<file path="src/rtl/cdm_bus_unit.sv">
// cdm_bus_unit -- load/store bus unit for the cdm core.
//  Takes one access from the core, splits lane-boundary-crossing accesses into
//  two aligned beats, waits on mem_ready (optional per-beat timeout), merges and
//  sign/zero-extends read data, and reports misaligned / bad-size / timeout faults.
// Ports:
//  input_clock, reset_n              clock, async active-low reset
//  req/we/size/sign_extend/addr/wdata core request (sampled only while idle)
//  rdata/done/fault/fault_code/busy  core response
//  mem_req/mem_we/mem_addr/mem_be/mem_wdata/mem_rdata/mem_ready  memory beat port

// Per-lane slice: byte enable, write-data rotation and read merge for one lane.
//  off   : byte offset of the access inside the bus word
//  end_b : off + access size in bytes (may exceed NUM_LANES when split)
module cdm_bus_lane #(
  parameter int NUM_LANES = 2,
  parameter int OW        = 1,
  parameter int LANE      = 0
) (
  input  logic [OW-1:0]               off,
  input  logic [3:0]                  end_b,
  input  logic                        beat1,
  input  logic [NUM_LANES-1:0][7:0]   wdata,
  input  logic [7:0]                  hold,
  input  logic [7:0]                  mrd,
  output logic                        be,
  output logic [7:0]                  wbyte,
  output logic [7:0]                  mbyte
);
  localparam logic [OW-1:0] LIDX = OW'(LANE);
  localparam logic [3:0]    L4   = 4'(LANE);
  localparam logic [3:0]    NL4  = 4'(NUM_LANES);

  logic [OW-1:0] wsel;

  // rotate-left by off: lane L carries source byte (L - off) mod NUM_LANES
  assign wsel  = LIDX - off;
  assign wbyte = wdata[wsel];

  // second beat covers the bytes that spilled past the top lane
  assign be = beat1 ? ((L4 + NL4) < end_b)
                    : ((L4 >= 4'(off)) && (L4 < end_b));

  // in the second beat, lanes >= off came from the first beat's holding register
  assign mbyte = (beat1 && (LIDX >= off)) ? hold : mrd;
endmodule

module cdm_bus_unit #(
  parameter int DATA_W          = 16,
  parameter int ADDR_W          = 16,
  parameter int ALLOW_UNALIGNED = 1,
  parameter int TIMEOUT         = 0
) (
  input  logic                  input_clock,
  input  logic                  reset_n,
  input  logic                  req,
  input  logic                  we,
  input  logic [1:0]            size,
  input  logic                  sign_extend,
  input  logic [ADDR_W-1:0]     addr,
  input  logic [DATA_W-1:0]     wdata,
  output logic [DATA_W-1:0]     rdata,
  output logic                  done,
  output logic                  fault,
  output logic [1:0]            fault_code,
  output logic                  busy,
  output logic                  mem_req,
  output logic                  mem_we,
  output logic [ADDR_W-1:0]     mem_addr,
  output logic [DATA_W/8-1:0]   mem_be,
  output logic [DATA_W-1:0]     mem_wdata,
  input  logic [DATA_W-1:0]     mem_rdata,
  input  logic                  mem_ready
);
  localparam int NUM_LANES = DATA_W / 8;
  localparam int OW        = (NUM_LANES > 2) ? $clog2(NUM_LANES) : 1;
  localparam int CW        = $clog2(TIMEOUT + 2);
  localparam logic [CW-1:0] TLIM = CW'((TIMEOUT > 0) ? (TIMEOUT - 1) : 0);
  localparam logic [3:0]    NL4  = 4'(NUM_LANES);

  typedef enum logic [1:0] {S_IDLE, S_BEAT0, S_BEAT1, S_RESP} state_t;

  state_t                      state_q, state_d;
  logic [ADDR_W-1:0]           addr_q, addr_d;
  logic                        we_q, we_d;
  logic [1:0]                  size_q, size_d;
  logic                        sext_q, sext_d;
  logic [NUM_LANES-1:0][7:0]   wdata_q, wdata_d;
  logic [NUM_LANES-1:0][7:0]   hold_q, hold_d;
  logic [DATA_W-1:0]           rdata_q, rdata_d;
  logic                        fault_q, fault_d;
  logic [1:0]                  fcode_q, fcode_d;
  logic [CW-1:0]               tmo_q, tmo_d;

  // geometry of the captured access
  logic [OW-1:0]  off;
  logic [3:0]     nbytes, end_b;
  logic           split;
  // geometry of the incoming request (decides the IDLE exit)
  logic [3:0]     in_n, in_end;
  logic           in_bad, in_split;

  logic                        beat, beat1;
  logic [ADDR_W-1:0]           base;
  logic [NUM_LANES-1:0]        lane_be;
  logic [NUM_LANES-1:0][7:0]   lane_wd, merge, rot, rd_res;
  logic [OW-1:0]               top_idx;
  logic [7:0]                  fill;

  assign off    = addr_q[OW-1:0];
  assign nbytes = 4'(1) << size_q;
  assign end_b  = 4'(off) + nbytes;
  assign split  = end_b > NL4;

  assign in_n     = 4'(1) << size;
  assign in_end   = 4'(addr[OW-1:0]) + in_n;
  assign in_bad   = in_n > NL4;
  assign in_split = in_end > NL4;

  assign beat  = (state_q == S_BEAT0) || (state_q == S_BEAT1);
  assign beat1 = (state_q == S_BEAT1);
  assign base  = {addr_q[ADDR_W-1:OW], {OW{1'b0}}};

  for (genvar g = 0; g < NUM_LANES; g++) begin : g_lane
    cdm_bus_lane #(.NUM_LANES(NUM_LANES), .OW(OW), .LANE(g)) u_lane (
      .off   (off),
      .end_b (end_b),
      .beat1 (beat1),
      .wdata (wdata_q),
      .hold  (hold_q[g]),
      .mrd   (mem_rdata[8*g +: 8]),
      .be    (lane_be[g]),
      .wbyte (lane_wd[g]),
      .mbyte (merge[g])
    );
  end

  // rotate the merged word right by off, then extend above the access size
  assign top_idx = OW'(nbytes - 4'd1);
  always_comb begin
    rot    = '0;
    rd_res = '0;
    for (int j = 0; j < NUM_LANES; j++) rot[j] = merge[OW'(j) + off];
    fill = (sext_q && rot[top_idx][7]) ? 8'hFF : 8'h00;
    for (int j = 0; j < NUM_LANES; j++) rd_res[j] = (4'(j) < nbytes) ? rot[j] : fill;
  end

  always_comb begin
    state_d = state_q;
    addr_d  = addr_q;
    we_d    = we_q;
    size_d  = size_q;
    sext_d  = sext_q;
    wdata_d = wdata_q;
    hold_d  = hold_q;
    rdata_d = rdata_q;
    fault_d = fault_q;
    fcode_d = fcode_q;
    tmo_d   = tmo_q;
    case (state_q)
      S_IDLE: begin
        if (req) begin
          addr_d  = addr;
          we_d    = we;
          size_d  = size;
          sext_d  = sign_extend;
          wdata_d = wdata;
          fault_d = 1'b0;
          fcode_d = 2'd0;
          tmo_d   = '0;
          if (in_bad) begin
            fault_d = 1'b1;
            fcode_d = 2'd2;
            state_d = S_RESP;
          end else if (in_split && (ALLOW_UNALIGNED == 0)) begin
            fault_d = 1'b1;
            fcode_d = 2'd1;
            state_d = S_RESP;
          end else begin
            state_d = S_BEAT0;
          end
        end
      end
      S_BEAT0, S_BEAT1: begin
        if (mem_ready) begin
          tmo_d = '0;
          if (!beat1) hold_d = mem_rdata;
          if (!beat1 && split) begin
            state_d = S_BEAT1;
          end else begin
            state_d = S_RESP;
            if (!we_q) rdata_d = rd_res;
          end
        end else if ((TIMEOUT != 0) && (tmo_q == TLIM)) begin
          // a finished first write beat stays written; only the access faults
          fault_d = 1'b1;
          fcode_d = 2'd3;
          state_d = S_RESP;
        end else if (TIMEOUT != 0) begin
          tmo_d = tmo_q + CW'(1);
        end
      end
      S_RESP:  state_d = S_IDLE;
      default: state_d = S_IDLE;
    endcase
  end

  always_ff @(posedge input_clock or negedge reset_n) begin
    if (!reset_n) begin
      state_q <= S_IDLE;
      addr_q  <= '0;
      we_q    <= 1'b0;
      size_q  <= '0;
      sext_q  <= 1'b0;
      wdata_q <= '0;
      hold_q  <= '0;
      rdata_q <= '0;
      fault_q <= 1'b0;
      fcode_q <= '0;
      tmo_q   <= '0;
    end else begin
      state_q <= state_d;
      addr_q  <= addr_d;
      we_q    <= we_d;
      size_q  <= size_d;
      sext_q  <= sext_d;
      wdata_q <= wdata_d;
      hold_q  <= hold_d;
      rdata_q <= rdata_d;
      fault_q <= fault_d;
      fcode_q <= fcode_d;
      tmo_q   <= tmo_d;
    end
  end

  // all memory-side outputs are gated by the beat states so they read 0 outside a beat
  assign busy       = (state_q != S_IDLE);
  assign done       = (state_q == S_RESP);
  assign fault      = done & fault_q;
  assign fault_code = fault ? fcode_q : 2'd0;
  assign rdata      = rdata_q;
  assign mem_req    = beat;
  assign mem_we     = beat & we_q;
  assign mem_addr   = beat ? (beat1 ? base + ADDR_W'(NUM_LANES) : base) : '0;
  assign mem_be     = beat ? lane_be : '0;
  assign mem_wdata  = beat ? lane_wd : '0;
endmodule

</file>
<file path="config.mk">
export PLATFORM = ihp-sg13g2
export DESIGN_NAME = cdm_bus_unit
export DESIGN_NICKNAME = d
export VERILOG_FILES = /design/src/rtl/cdm_bus_unit.sv
export SDC_FILE = /design/constraint.sdc
export NUM_CORES = 1
export LEC_CHECK = 0
export BUFFER_PORTS_ARGS = -buffer_cell sg13g2_buf_2
export CAP_MARGIN = 15
export CELL_PAD_IN_SITES_DETAIL_PLACEMENT = 0
export CELL_PAD_IN_SITES_GLOBAL_PLACEMENT = 1
export CORE_UTILIZATION = 24
export CTS_CLUSTER_DIAMETER = 60
export CTS_CLUSTER_SIZE = 6
export DETAILED_ROUTE_END_ITERATION = 10
export GPL_TIMING_DRIVEN = 1
export PLACE_DENSITY = 0.55
export SYNTH_ARGS = -nofsm -noshare
export SYNTH_HDL_FRONTEND = slang
export SYNTH_SLANG_ARGS = --single-unit
export TNS_END_PERCENT = 5
</file>
<file path="constraint.sdc">
create_clock -name input_clock -period 1.2 [get_ports input_clock]
set_clock_uncertainty 0.1 [all_clocks]
set_input_delay 0.06 -clock input_clock [delete_from_list [all_inputs] [get_ports input_clock]]
set_output_delay 0.06 -clock input_clock [all_outputs]
set_load 0.01 [all_outputs]
</file>
<file path="ihp-sg13g2_excerpts/config.mk">
# From ihp-sg13g2/config.mk (excerpt)
# The design's config.mk overrides what is set with ?=.
export DONT_USE_CELLS += \
sg13g2_lgcp_1 \
sg13g2_sighold \
sg13g2_slgcp_1 \
sg13g2_dfrbp_2
export IO_PLACER_V ?= Metal2
export IO_PLACER_H ?= Metal3
export MIN_ROUTING_LAYER    ?= Metal2
export MAX_ROUTING_LAYER    ?= Metal5
</file>
<file path="ihp-sg13g2_excerpts/tech.lef">
# From ihp-sg13g2/lef/sg13g2_tech.lef (excerpt)
LAYER Metal2
  TYPE ROUTING ;
  DIRECTION VERTICAL ;
  PITCH 0.48 ;
  WIDTH 0.20 ;
END Metal2
LAYER Metal3
  TYPE ROUTING ;
  DIRECTION HORIZONTAL ;
  PITCH 0.42 ;
  WIDTH 0.20 ;
END Metal3
LAYER Metal4
  TYPE ROUTING ;
  DIRECTION VERTICAL ;
  PITCH 0.48 ;
  WIDTH 0.20 ;
END Metal4
LAYER Metal5
  TYPE ROUTING ;
  DIRECTION HORIZONTAL ;
  PITCH 0.42 ;
  WIDTH 0.20 ;
END Metal5
# From ihp-sg13g2/lef/sg13g2_stdcell.lef (excerpt)
SITE CoreSite
  CLASS CORE ;
  SIZE 0.48 BY 3.78 ;
END CoreSite
</file>
<file path="ihp-sg13g2_excerpts/setRC.tcl">
# From ihp-sg13g2/setRC.tcl (excerpt)
# Resistance in kohm and capacitance in pF, per um of wire. Final timing uses extracted values instead.
set_layer_rc -layer Metal2 -resistance 2.53519E-03 -capacitance 1.69121E-04
set_layer_rc -layer Metal3 -resistance 1.54329E-03 -capacitance 1.82832E-04
set_layer_rc -layer Metal4 -resistance 6.31424E-04 -capacitance 1.66454E-04
set_layer_rc -layer Metal5 -resistance 6.84051E-04 -capacitance 8.57431E-05
set_wire_rc -signal -resistance 2.07259E-03 -capacitance 1.73072E-04
set_wire_rc -clock -resistance 2.48603E-03 -capacitance 1.44812E-04
</file>
<file path="ihp-sg13g2_excerpts/cells.lib">
/* Parts of the Liberty data used for synthesis and timing (excerpt, values as in the source). It
   holds, for a selection of cell families, the type with the most total area after synthesis (run
   1). Some cells of the worst setup path after synthesis (run 1) are included. Some of that path's
   arcs have their delay table, with only the index points near the path's slews and loads. Where
   several tables fit an arc's edges, the slowest sets its delay; tables that set no delay on this
   path are left out. Other cells, attributes and tables are omitted. */
/* ihp-sg13g2/lib/sg13g2_stdcell_typ_1p20V_25C.lib */
library (sg13g2_stdcell_typ_1p20V_25C) {
  delay_model : table_lookup;
  capacitive_load_unit (1,pf);
  leakage_power_unit : "1pW";
  time_unit : "1ns";
  voltage_unit : "1V";
  nom_temperature : 25;
  nom_voltage : 1.2;
  operating_conditions (sg13g2_stdcell_typ_1p20V_25C) {
    process : 1;
    temperature : 25;
    voltage : 1.2;
  }
  lu_table_template (TIMING_DELAY_7x7ds1) {
    variable_1 : input_net_transition;
    variable_2 : total_output_net_capacitance;
  }
  cell (sg13g2_a22oi_1) {
    area : 10.8486;
    pin (Y) {
      direction : "output";
      function : "!((A1*A2)+(B1*B2))";
      max_capacitance : 0.3;
      timing () {
        related_pin : "A1";
        timing_sense : negative_unate;
        timing_type : combinational;
        when : "(A2 * B1)";
        cell_rise (TIMING_DELAY_7x7ds1) {
          index_1 ("0.0186, 0.0966, 0.174");
          index_2 ("0.001, 0.0234");
          values ( \
            "0.0540753, 0.18555", \
            "0.082028, 0.218856", \
            "0.0986505, 0.246579" \
          );
        }
      }
    }
    pin (A1) {
      direction : "input";
      capacitance : 0.00310361;
    }
    pin (A2) {
      direction : "input";
      capacitance : 0.00309569;
    }
    pin (B1) {
      direction : "input";
      capacitance : 0.00303787;
    }
    pin (B2) {
      direction : "input";
      capacitance : 0.00301539;
    }
  }
  cell (sg13g2_buf_8) {
    area : 23.5872;
    pin (X) {
      direction : "output";
      function : "A";
      max_capacitance : 2.4;
      timing () {
        related_pin : "A";
        timing_sense : positive_unate;
        timing_type : combinational;
        cell_rise (TIMING_DELAY_7x7ds1) {
          index_1 ("0.0186, 0.0966, 0.174");
          index_2 ("0.001, 0.1872");
          values ( \
            "0.0558704, 0.128711", \
            "0.0936785, 0.167695", \
            "0.118276, 0.194256" \
          );
        }
        cell_fall (TIMING_DELAY_7x7ds1) {
          index_1 ("0.0186, 0.0966");
          index_2 ("0.001, 0.1872, 0.312");
          values ( \
            "0.0630408, 0.128584, 0.164302", \
            "0.100198, 0.166951, 0.202729" \
          );
        }
      }
    }
    pin (A) {
      direction : "input";
      capacitance : 0.00856578;
    }
  }
  cell (sg13g2_dfrbpq_1) {
    area : 48.9888;
    cell_leakage_power : 510.516;
    pin (Q) {
      direction : "output";
      function : "IQ";
      max_capacitance : 0.3;
      timing () {
        related_pin : "CLK";
        timing_sense : non_unate;
        timing_type : rising_edge;
        cell_rise (TIMING_DELAY_7x7ds1) {
          index_1 ("0.0186, 0.0966, 0.174");
          index_2 ("0.001, 0.0234, 0.039");
          values ( \
            "0.156312, 0.221556, 0.264872", \
            "0.193883, 0.259702, 0.303134", \
            "0.219552, 0.28525, 0.328671" \
          );
        }
      }
    }
    pin (CLK) {
      direction : "input";
      capacitance : 0.00276968;
    }
    pin (D) {
      direction : "input";
      capacitance : 0.00141962;
    }
    pin (RESET_B) {
      direction : "input";
      capacitance : 0.00508666;
    }
    ff (IQ,IQN) {
      clear : "RESET_B'";
      clocked_on : "CLK";
      next_state : "D";
    }
  }
  cell (sg13g2_mux2_1) {
    area : 18.144;
    cell_leakage_power : 246.339;
    pin (X) {
      direction : "output";
      function : "(!S*A0)+(S*A1)";
      max_capacitance : 0.3;
    }
    pin (A0) {
      direction : "input";
      capacitance : 0.00278055;
    }
    pin (A1) {
      direction : "input";
      capacitance : 0.00288461;
    }
    pin (S) {
      direction : "input";
      capacitance : 0.00505031;
    }
  }
  cell (sg13g2_mux4_1) {
    area : 38.1024;
    pin (X) {
      direction : "output";
      function : "(A0*(!S0*!S1))+(A1*(S0*!S1))+(A2*(!S0*S1))+(A3*(S0*S1))";
      max_capacitance : 0.3;
      timing () {
        related_pin : "S0";
        timing_sense : negative_unate;
        timing_type : combinational;
        when : "(A2 * !A3 * S1)";
        cell_fall (TIMING_DELAY_7x7ds1) {
          index_1 ("0.0186, 0.0966");
          index_2 ("0.001, 0.0234, 0.039");
          values ( \
            "0.194835, 0.275779, 0.316005", \
            "0.234428, 0.315231, 0.355565" \
          );
        }
      }
    }
    pin (A0) {
      direction : "input";
      capacitance : 0.0027824;
    }
    pin (A1) {
      direction : "input";
      capacitance : 0.00275974;
    }
    pin (A2) {
      direction : "input";
      capacitance : 0.00278105;
    }
    pin (A3) {
      direction : "input";
      capacitance : 0.00284281;
    }
    pin (S0) {
      direction : "input";
      capacitance : 0.00824878;
    }
    pin (S1) {
      direction : "input";
      capacitance : 0.00501805;
    }
  }
  cell (sg13g2_nor2b_2) {
    area : 12.7008;
    pin (Y) {
      direction : "output";
      function : "!(A+!B_N)";
      max_capacitance : 0.6;
      timing () {
        related_pin : "B_N";
        timing_sense : positive_unate;
        timing_type : combinational;
        cell_rise (TIMING_DELAY_7x7ds1) {
          index_1 ("0.0186, 0.0966");
          index_2 ("0.001, 0.0468");
          values ( \
            "0.0785573, 0.213982", \
            "0.116584, 0.252127" \
          );
        }
      }
    }
    pin (A) {
      direction : "input";
      capacitance : 0.00567165;
    }
    pin (B_N) {
      direction : "input";
      capacitance : 0.00268047;
    }
  }
  cell (sg13g2_o21ai_1) {
    area : 9.072;
    cell_leakage_power : 126.64;
    pin (Y) {
      direction : "output";
      function : "!((A1+A2)*B1)";
      max_capacitance : 0.3;
      timing () {
        related_pin : "A2";
        timing_sense : negative_unate;
        timing_type : combinational;
        cell_fall (TIMING_DELAY_7x7ds1) {
          index_1 ("0.0186, 0.0966, 0.174");
          index_2 ("0.001, 0.0234");
          values ( \
            "0.0393224, 0.133673", \
            "0.0625656, 0.168741", \
            "0.0752713, 0.197652" \
          );
        }
      }
    }
    pin (A1) {
      direction : "input";
      capacitance : 0.00337155;
    }
    pin (A2) {
      direction : "input";
      capacitance : 0.0033406;
    }
    pin (B1) {
      direction : "input";
      capacitance : 0.00320963;
    }
  }
}
</file>
# --- Word-level counts from Yosys, hierarchy flattened ---
# Index checks and enable logic that the tools add are counted.
totals:
  register_bits: 73
  input_bits: 56
  out_inout_bits: 57
  word_cells: 87
classes:
  n_addsub: 6
  magnitude_cmp: 15
  n_eq_ne: 5
  n_shift: 2
  mux: 29
  bitwise_logic: 5
  reduce_logical: 13
ops:
  columns: ["cell", "count"]
  rows:
  - ["2-to-1 mux 8 bit", 15]
  - ["2-to-1 mux 16 bit", 3]
  - ["adder 16 x 2 -> 16 bit, second input constant", 1]
  - ["less-than comparator 1 x 4 -> 1 bit, first input constant", 4]
  - ["2-to-1 mux 2 bit", 6]
  - ["less-than comparator 1 x 2 -> 1 bit, second input constant", 5]
  - ["> comparator 4 x 2 -> 1 bit, second input constant", 2]
  - ["less-than comparator 2 x 4 -> 1 bit, first input constant", 2]
  - ["left shift 1 x 2 -> 4 bit, first input constant", 2]
  - ["case mux 2 bit (3 select lines)", 1]
  - ["adder 1 x 4 -> 4 bit", 1]
  - ["== test 2 bit, second input constant", 2]
  - ["logical AND 1 bit", 4]
  - ["2-to-1 mux 1 bit", 4]
  - ["inequality test 2 bit, second input constant", 2]
  - ["AND reduction 2 bit", 2]
  - ["AND reduction 4 bit", 1]
  - ["NOT 1 bit", 3]
  - ["AND reduction 3 bit", 1]
  - ["AND 1 bit", 2]
  - ["== test 2 x 1 -> 1 bit, second input constant", 1]
  - ["greater-or-equal comparator 1 bit, first input constant", 2]
  - ["zero test 2 bit", 1]
  - ["nonzero test 2 bit", 1]
  - ["other kinds (6)", 7]

# --- Depth between registers and ports, before layout ---
# Gate-level depths: netlist (run 1).
logic_depth:
  ltp_word: 10
  ltp_mapped: 8
  depth_no_buf: 4

# --- Modules after synthesis ---
# A second synthesis (run 1) with hierarchy kept.
unflattened:
  cells_unflattened: 350
  area_unflattened_um2: 7212.1
by_module_without_submodules:
  columns: ["mod", "n_inst", "cells_per_inst", "area_per_inst_um2", "seq_area_each_um2"]
  rows:
  - ["cdm_bus_unit", 1, 305, 6392.1, 3429.2]
  - ["cdm_bus_lane (g_lane[0].u_lane)", 1, 24, 417.3, 0.0]
  - ["cdm_bus_lane (g_lane[1].u_lane)", 1, 21, 402.8, 0.0]

# --- The excerpt's cells in the synthesized netlist (run 1) ---
synth_cell_usage:
  columns: ["cell", "count", "area_um2"]
  rows:
  - ["dfrbpq_1", 70, 3429.2]
  - ["mux2_1", 55, 997.9]
  - ["o21ai_1", 39, 353.8]
  - ["mux4_1", 8, 304.8]
  - ["buf_8", 5, 117.9]
  - ["a22oi_1", 9, 97.6]
  - ["nor2b_2", 2, 25.4]
  - ["other types (24)", 195, 1807.1]
  - ["total", 383, 7133.9]

# --- Cell delays on the worst setup path before layout (run 1) ---
# Ideal clock, no wire load.
synth_launch:
  path_type: "register to register"
  launch_clk_at_ns: 0.0000
synth_path_arcs:
  columns: ["cell", "pins", "edge_in_out", "input_slew_ns", "fanout", "output_load_pF", "cell_delay_ns"]
  rows:
  - ["dfrbpq_1", "CLK to Q", "rise to rise", 0.0000, 1, 0.0087, 0.1698]
  - ["buf_8", "A to X", "rise to rise", 0.0467, 9, 0.0284, 0.0803]
  - ["nor2b_2", "B_N to Y", "rise to rise", 0.0288, 2, 0.0117, 0.1151]
  - ["buf_8", "A to X", "rise to rise", 0.0665, 10, 0.0895, 0.1140]
  - ["mux4_1", "S0 to X", "rise to fall", 0.0586, 1, 0.0084, 0.2419]
  - ["buf_8", "A to X", "fall to fall", 0.0551, 9, 0.0279, 0.0900]
  - ["a22oi_1", "A1 to Y", "fall to rise", 0.0272, 1, 0.0035, 0.0720]
  - ["o21ai_1", "A2 to Y", "rise to fall", 0.0769, 1, 0.0014, 0.0587]
synth_capture:
  t_arrival_ns: 0.9418
  required_time_ns: 0.9777
  slack_ns: 0.0359

==> metrics, run 1 <==
status finished with violations; failing checks max-fanout violations, negative setup slack; kind of critical path reg -> out; main flop type after synthesis dfrbpq_1; Post-DP HPWL 13.3 mm; Worst Setup End Kind primary output; vias post-DR 3447; max-fanout violation count 1; vias in the first global route 3723; share of cells above drive strength 1 28.4%; worst vdd ir 0.0117 V; Startpoint Class flop; H-tree levels 4; worst reg2reg setup slack -0.05 ns; TritonCTS Buffers 17; Worst Path Required 1.04 ns; fmax 668 MHz; multi-input logic area 0.00317 mm^2; Area after DPL 0.00846 mm^2; Worst path slowest cell or4_1; die span in y 207 um; DR pass1 iterations 4; Synth Area per Inst 18.6 um^2; DR iter-0 viols 148; final hold vios 0; Buf/Inv on CP 2; grt total ovfl 0; worst slew pin tran 0.250 ns; worst skew pair latency 0.30 ns; worst hold path class reg -> reg; # diodes 0; core area 0.0292 mm^2; maxcap violations 0; die width 207 um; antenna violations before repair 0; sequential area share after synthesis 48.1%; Tcrit/Tclk final 125%; DRT antenna net count 0; Synth cell types 31; # port buffers 110; Power Dens Cells 1290 mW/mm^2; Tmin final 1.50 ns; Synth Warn # 1; Root Buffer buf_8; Final Max Slew Viols 0; CP cell instances nand3b_1 > buf_4 > or4_1 > or3_1 > a21oi_2 > buf_2; Via-to-Cell Ratio 5.59; RSZ-0062 raised after global routing true; max_slew headroom 90.0%; finished layout cell area 0.0103 mm^2; cell family contributing the most delay on the critical path simple AND/OR/NAND/NOR gates; leakage 1.27 uW; Reg clk slew, reported paths 0.03 ns; cell count after synthesis 383; Reg area 0.00343 mm^2; clk sink count 70; Final Util 35.2%; Critical Path AT 1.34 ns; Layout area overhead 44.1%; Initial Util 24.4%; Fillers 1869; CTS tree built; die area 0.0430 mm^2; aggregate global-route resource usage 5.45%; critical path's largest stage delay 0.29 ns; num ports 113; largest net degree at the start of global routing 17; CTS Buffer Depth 2; Rows 45; Well Taps 0; DRC 0; Worst Slack Setup Final -0.297 ns; WL per Instance 27.9 um; Placer Congestion 0.516; number of synthesized register bits 70; first-pass GRT wire length 25.9 mm; DRT Wirelength 17.2 mm; cell area after synthesis 0.00713 mm^2; # setup viols final 41; crit-path max FO 6; Nets 665
## per-stage QoR
| stage | TNS [ns] | power [uW] | hold slack, ns | setup WS (ns) | cells |
|---|---|---|---|---|---|
| after floorplan | 0 | 8350 | 0.0570 | 0.0359 | 384 |
| after global placement | -0.0242 | 10200 | 0.155 | -0.0135 | 532 |
| after detailed placement | -0.349 | 10200 | 0.153 | -0.0593 | 532 |
| after CTS | -5.59 | 13400 | 0.185 | -0.291 | 615 |
| after global routing | -10.05 | 14100 | 0.190 | -0.380 | 617 |
| final | -5.24 | 13300 | 0.186 | -0.297 | 617 |
## power by group
part / total, uW / internal [uW] / switching, uW
Combinational: 5180 / 2770 / 2410
Sequential: 5230 / 4760 / 469
Clock: 2880 / 2020 / 865
Total: 13300 / 9550 / 3740
## per-layer routing
layer / vias to the layer above / share of wire, % / wire, um / track usage, %
Metal1: 1863 / - / - / -
Metal2: 1548 / 56 / 9580 / 13.7
Metal3: 36 / 43 / 7460 / 8.65
Metal4: 0 / 0.90 / 154 / 0.0104
Metal5: - / 0 / 0 / 0
## worst paths after layout
path	end	cells after the start	from
worst max-delay path	mem_addr[11]	6	state_q[0]
worst min-delay path	hold_q[4]	2	hold_q[4]
worst max register to register	rdata[13]	8	state_q[0]
worst min register to register	hold_q[4]	2	hold_q[4]
max in group asynchronous	hold_q[2]	4	reset_n
min in group asynchronous	rdata[5]	2	reset_n
## layout make-up
cell class,instances,area share [%]
clock inverter,10,0.530
sequential,70,33.4
tie,2,0.141
inverter,17,0.900
clock buffer,17,7.29
multi-input combinational,256,30.9
timing repair buffer,245,26.9
## synthesized netlist by cell type, types with 9 or more instances
cell type	instances	share of area, %
a21oi_1	27	3.4
a22oi_1	9	1.4
buf_2	19	2.4
dfrbpq_1	70	48
inv_1	17	1.3
mux2_1	55	14
nand2_1	17	1.7
nor2_1	30	3.1
nor2b_1	18	2.3
o21ai_1	39	5.0
or3_1	10	1.8
## cell usage in the layout (no fill, tap or decap), drive strengths merged, types with 4 or more instances in the layout
cell type / netlist / routed
mux4: 8 / 8
a221oi: 7 / 7
xnor2: 4 / 4
dlygate4sd3: 0 / 55
nor2b: 20 / 20
nor2: 32 / 32
nand2: 17 / 17
dfrbpq: 70 / 70
a22oi: 9 / 9
a21oi: 27 / 27
nand2b: 4 / 4
o21ai: 39 / 39
or3: 10 / 10
buf: 39 / 207
mux2: 55 / 55
nand3b: 5 / 5
and2: 4 / 4
inv: 17 / 27
## flip-flops by register name (all words and copies together), names as in the netlist
name / count
sext_q: 1
addr_q: 16
rdata: 16
size_q: 2
we_q: 1
hold_q: 16
state_q: 2
wdata_q: 16
## worst register-to-register path: stages, from the launching register on
cell and delay (ns):
dfrbpq_2 0.19, buf_1 0.08, buf_2 0.09, nand2b_1 0.11
buf_8 0.10, buf_8 0.08, a221oi_1 0.13, a22oi_1 0.13
o21ai_1 0.10
## cell families after synthesis
| family | Yosys count | synth area share [%] |
|---|---|---|
| flops | 70 | 48.1 |
| compound gates | 82 | 11.2 |
| xor+xnor | 6 | 1.22 |
| mux | 63 | 18.3 |
| buf+inv | 56 | 7.71 |
| other cells | 1 | 0.102 |
| simple gates | 105 | 13.5 |
## repair_timing
item,4_1_cts,5_1_grt
endpoints found under the hold margin,60,0
pin swaps,4,2
hold buffers,55,0
setup buffers,1,2
resized for setup,18,4
setup endpoints to repair,46,62
Note: power is estimated with default switching activity, not from simulation.
==> inputs of run 2 (changes only) <==
ABC_AREA = 1   (was unset)
CORE_UTILIZATION = 37   (was 24)
PLACE_DENSITY = 0.81   (was 0.55)
==> run 2 against run 1 <==
  * The run still ends with max-fanout violations, negative setup slack unresolved
  * Largest cell class unchanged
  * Design area decreased by 3.7%
  * Area after synthesis shrank 7.0%
  * Critical path depth is 5 higher
  * Sequential cell count is the same
  * Fmax is 19% lower
  * Global-route usage grew 2.3 points
  * Via count increased by 8.6%
==> metrics, run 2 <==
Logic pwr share 41.0%; maxcap violations 0; switching fraction of total power 30.6%; reg2reg end rdata[12]; commonest non-fill, non-tap cell in the layout buf_2; main flop type after synthesis dfrbpq_1; first-pass GRT wire length 25.2 mm; CTS Buffer Depth 2; crit-path max FO 4; die area 0.0285 mm^2; most frequent CP cell nor3_2; Reg power frac 44.3%; CP cell instances inv_4 > nand3_1 > nor3_2 > nand4_1 > nor3_2 > nand4_1 > nor3_2 > nand2_2 > nand2b_2 > nor2b_2 > buf_2; vias post-DR 3743; share of cells above drive strength 1 29.9%; failing checks max-fanout violations, negative setup slack; Critical Path AT 1.68 ns; max_slew headroom 87.6%; aggregate global-route resource usage 7.76%; hold slack 0.171 ns; status finished with violations; grt total ovfl 0; num ports 113; cell area after synthesis 0.00664 mm^2; highest-count cells in the layout ignoring fill and taps 139 x buf_2, 76 x nand2_1, 69 x dfrbpq_1; Initial Util 37.6%; Via-to-Cell Ratio 5.29; RSZ-0062 raised after global routing true; Nets 756; cell count after placement 621; vias in the first global route 3959; Synth Area per Inst 15.1 um^2; sequential area share after synthesis 51.7%; Fillers 981; critical path's largest stage delay 0.19 ns; final hold vios 0; Startpoint Class flop; Worst R2R Start state_q[0]; largest net degree at the start of global routing 17; Reg2Reg Depth 10; Metal3 wire length 7.05 mm; Placer Congestion 0.558; Tmin final 1.84 ns; number of synthesized register bits 70; kind of critical path reg -> out; Worst Setup End Kind primary output; die span in y 169 um; H-tree levels 4; Root Buffer buf_4; clock power share 14.8%; Synth Warn # 1; TritonCTS Buffers 17; min-delay src addr[13]; fmax 544 MHz; Worst Slack Setup Final -0.637 ns; Metal4 wire len 262 um; worst skew pair latency 0.33 ns; DR pass1 iterations 6; # diodes 0; core area 0.0177 mm^2; CTS tree built; Reg clk slew, reported paths 0.03 ns; Rows 35; Final Non-Filler Cells 708; DRT antenna net count 0; die width 169 um; DRT Wirelength 16.2 mm; most frequent cell after synthesis nand2_1; largest cells by area after synthesis dfrbpq_1 52%, nand2_1 8.6%, a21oi_1 7.9%; clk sink count 70; # setup viols final 49; Post-synth top cells 79 x nand2_1, 70 x dfrbpq_1, 58 x a21oi_1, 53 x nor2_1, 49 x inv_1; share of the synthesized area in the top cell type 51.7%; # port buffers 110; worst hold path class in -> reg; Worst Path Required 1.04 ns; leakage 0.558 uW; Well Taps 0; worst vdd ir 0.0215 V; Pint 7970 uW; Layout area overhead 49.2%; routed length on Metal2 8.92 mm; Power Dens Cells 1160 mW/mm^2; worst reg2reg setup slack -0.14 ns; DR iter-0 viols 175; Synth cell types 21; Worst Hold Path EP addr_q[13]; Tcrit/Tclk final 153%; Worst path slowest cell dfrbpq_2; Hold Path Depth 4; WL per Instance 22.9 um; antenna violations before repair 0; Post-DP HPWL 12.4 mm; switching pwr 3520 uW; max-fanout violation count 1; worst slew pin tran 0.310 ns; top cell type by total area after synthesis dfrbpq_1; Final Max Slew Viols 0; cell count after synthesis 440; DRC 0
## run 2: cell count changes after synthesis, moves of 10 or more
cell,previous run,this run
buf_2,19,0
buf_1,7,27
inv_1,17,49
nor2_1,30,53
or3_1,10,0
nand2_1,17,79
nor2b_1,18,2
nor3_1,2,12
mux2_1,55,27
a21oi_1,27,58
## run 2: how the worst max path moves through the flow
stage	start	to	slack, ns	cells past startpoint
after detailed placement	state_q[0]	mem_addr[15]	-0.29	11
after global routing	state_q[0]	mem_addr[15]	-0.86	11
after floorplan	state_q[0]	mem_addr[15]	-0.27	10
final	state_q[0]	mem_addr[15]	-0.64	11
after global placement	state_q[0]	mem_addr[15]	-0.26	11
after CTS	state_q[0]	mem_addr[15]	-0.64	11
## run 2: worst max-delay path, delay by kind of cell (launching register included)
kind / cells / cell delay [ns]
buf+inv: 2 / 0.10
simple gates: 9 / 1.04
flops: 1 / 0.19
## run 2: final cells by class
type                            count  area [um^2]  share of cell area, %
Clock buffer                       17          392                   3.96
Tie cell                            2         14.5                  0.147
Sequential cell                    70         3430                   34.7
Multi-Input combinational cell    292         2870                   29.0
Inverter                           50          288                   2.91
Clock inverter                     10         54.4                  0.550
Timing Repair Buffer              267         2850                   28.8
## run 2: repair_timing
action / in CTS / in global routing
hold endpoints to repair: 65 / 0
cloned: 0 / 0
pin swaps: 2 / 1
setup buffers: 3 / 2
endpoints found under the setup margin: 54 / 63
resized for setup: 26 / 35
hold buffers: 55 / 0
## run 2: logic make-up after synthesis
group,count (synthesis),synth area share [%]
AOI/OAI and AO/OA,106,15.0
buffers and inverters,77,7.14
DFF,70,51.7
muxes,27,7.38
other,1,0.109
and+or+nand+nor,159,18.7
## run 2: per-stage QoR
step | setup TNS, ns | setup WS (ns) | instance area [um^2] | power, uW | util (%)
3_5_place_dp | -5.25 | -0.289 | 8250 | 9280 | 46.7
3_3_place_gp | -3.52 | -0.260 | 8250 | 9150 | 46.7
2_1_floorplan | -2.79 | -0.268 | 6640 | 7290 | -
4_1_cts | -12.77 | -0.644 | 9710 | 11200 | 55.0
5_1_grt | -17.49 | -0.856 | 9900 | 12200 | 56.1
6_report | -11.55 | -0.637 | 9900 | 11500 | 56.1
## run 2: power groups by stage
stage | combinational [uW] | clock [uW] | sequential, uW
2_1_floorplan | 2220 | 0 | 5070
3_3_place_gp | 4080 | 0 | 5070
3_5_place_dp | 4170 | 0 | 5100
4_1_cts | 4430 | 1720 | 5090
5_1_grt | 5180 | 1820 | 5180
6_report | 4710 | 1700 | 5080
## run 2: per-layer routing
layer / track usage (%) / share of wire (%)
Metal5: 0 / 0
Metal4: 0 / 1.6
Metal3: 12.1 / 43
Metal2: 19.8 / 55
==> inputs of run 3 (changes only) <==
SETUP_SLACK_MARGIN = 0.02   (was unset)
==> run 3 against run 2 <==
  * The flow still finishes with violations (max-fanout violations, negative setup slack)
  * Critical path depth is the same
  * Critical path type unchanged
  * Via count shrank 0.11%
  * Count of clock-buffer cells in the layout is the same
  * Final cell count is the same
  * Clock power is essentially flat
==> metrics, run 3 (same netlist as run 2, synthesis figures left out) <==
max-fanout violation count 1; die width 169 um; Final Max Slew Viols 0; kind of critical path reg -> out; Initial Util 37.6%; Rows 35; worst skew pair latency 0.33 ns; # port buffers 110; share of cells above drive strength 1 29.9%; antenna violations before repair 0; Metal3 Usage GRT 12.1%; clock power share 14.8%; Reg clk slew, reported paths 0.03 ns; Startpoint Class flop; Placer Congestion 0.558; aggregate global-route resource usage 7.76%; worst vdd ir 0.0127 V; vias post-DR 3739; Root Buffer buf_4; Fillers 981; core area 0.0177 mm^2; DR iter-0 viols 194; Logic pwr share 41.0%; GR peak layer Metal2; final hold vios 0; # setup viols final 49; Post-DP HPWL 12.4 mm; commonest non-fill, non-tap cell in the layout buf_2; CTS tree built; Worst Path Required 1.04 ns; clk sink count 70; worst slew pin tran 0.307 ns; Tmin final 1.84 ns; fmax 543 MHz; Tcrit/Tclk final 153%; switching pwr 3520 uW; critical path's largest stage delay 0.19 ns; DRT Wirelength 16.3 mm; Via-to-Cell Ratio 5.28; die area 0.0285 mm^2; leakage 0.558 uW; crit-path max FO 4; Well Taps 0; first-pass GRT wire length 25.2 mm; vias in the first global route 3959; WL per Instance 23.0 um; # diodes 0; largest net degree at the start of global routing 17; Area after DPL 0.00825 mm^2; grt total ovfl 0; DRC 0; cell family contributing the most delay on the critical path simple AND/OR/NAND/NOR gates; Worst Setup End Kind primary output; Worst Slack Setup Final -0.642 ns; Final Util 56.1%; Buf/Inv on CP 2; Critical Path AT 1.68 ns; Reg power frac 44.2%; H-tree levels 4; worst hold path class in -> reg; Setup TNS Final -11.80 ns; switching fraction of total power 30.6%; status finished with violations; DR pass1 iterations 6; num ports 113; DRT antenna net count 0; max_slew headroom 87.8%; highest-count cells in the layout ignoring fill and taps 139 x buf_2, 76 x nand2_1, 69 x dfrbpq_1; routing usage on Metal2 19.8%; most frequent CP cell nor3_2; worst reg2reg setup slack -0.15 ns; failing checks max-fanout violations, negative setup slack; CP cell instances inv_4 > nand3_1 > nor3_2 > nand4_1 > nor3_2 > nand4_1 > nor3_2 > nand2_2 > nand2b_2 > nor2b_2 > buf_2; RSZ-0062 raised after global routing true; Layout area overhead 49.3%; die span in y 169 um; maxcap violations 0; Pint 7970 uW; finished layout cell area 0.00991 mm^2; TritonCTS Buffers 17; Worst path slowest cell dfrbpq_2; GR Util Metal4 0%; Nets 756; CTS Buffer Depth 2; Power Dens Cells 1160 mW/mm^2
[run 3: cell type report]
class / count / area [um^2] / area share [%]
inverters: 50 / 288 / 2.91
repair buffers: 267 / 2860 / 28.8
tie cells: 2 / 14.5 / 0.146
clock inverters: 10 / 54.4 / 0.549
flip-flops and latches: 70 / 3430 / 34.6
clock buffers: 17 / 392 / 3.95
multi-input cells: 292 / 2870 / 29.0
[run 3: tightest hold or removal path, stage by stage]
cell and delay (ns):
dlygate4sd3_1 0.34, buf_2 0.07, nor2_1 0.03, a21oi_1 0.03
[run 3: power by group through the flow]
stage / Sequential [uW] / Combinational (uW) / Clock (uW)
2_1_floorplan: 5070 / 2220 / 0
3_3_place_gp: 5070 / 4080 / 0
3_5_place_dp: 5100 / 4170 / 0
4_1_cts: 5090 / 4430 / 1720
5_1_grt: 5180 / 5190 / 1820
6_report: 5080 / 4710 / 1700
[run 3: routing by layer]
layer / up-vias / routed length [um]
Metal5: - / 0
Metal4: 0 / 226
Metal3: 36 / 7020
Metal2: 1682 / 9020
Metal1: 2021 / -
[run 3: final timing paths]
check	startpoint	endpoint	depth (start not counted)
worst max-delay path	state_q[0]	mem_addr[15]	11
worst min register to register	hold_q[1]	hold_q[1]	2
worst max register to register	state_q[0]	rdata[14]	10
max in group asynchronous	reset_n	addr_q[15]	4
min in group asynchronous	reset_n	wdata_q[7]	2
worst min-delay path	addr[13]	addr_q[13]	4
[run 3: stage by stage]
| step | worst slack (ns) | power [uW] | cells | hold WS, ns |
|---|---|---|---|---|
| global placement | -0.260 | 9150 | 621 | 0.141 |
| detailed placement | -0.289 | 9280 | 621 | 0.142 |
| CTS | -0.644 | 11200 | 706 | 0.154 |
| floorplan | -0.268 | 7290 | 441 | 0.0415 |
| global route | -0.861 | 12200 | 708 | 0.157 |
| finish | -0.642 | 11500 | 708 | 0.169 |
[run 3: what timing repair did]
| action | 4_1_cts | 5_1_grt |
|---|---|---|
| setup buffers | 3 | 2 |
| hold endpoints to repair | 65 | 0 |
| hold buffers | 55 | 0 |
| endpoints found under the setup margin | 54 | 68 |
| pin swaps | 2 | 2 |
| resized for setup | 27 | 35 |
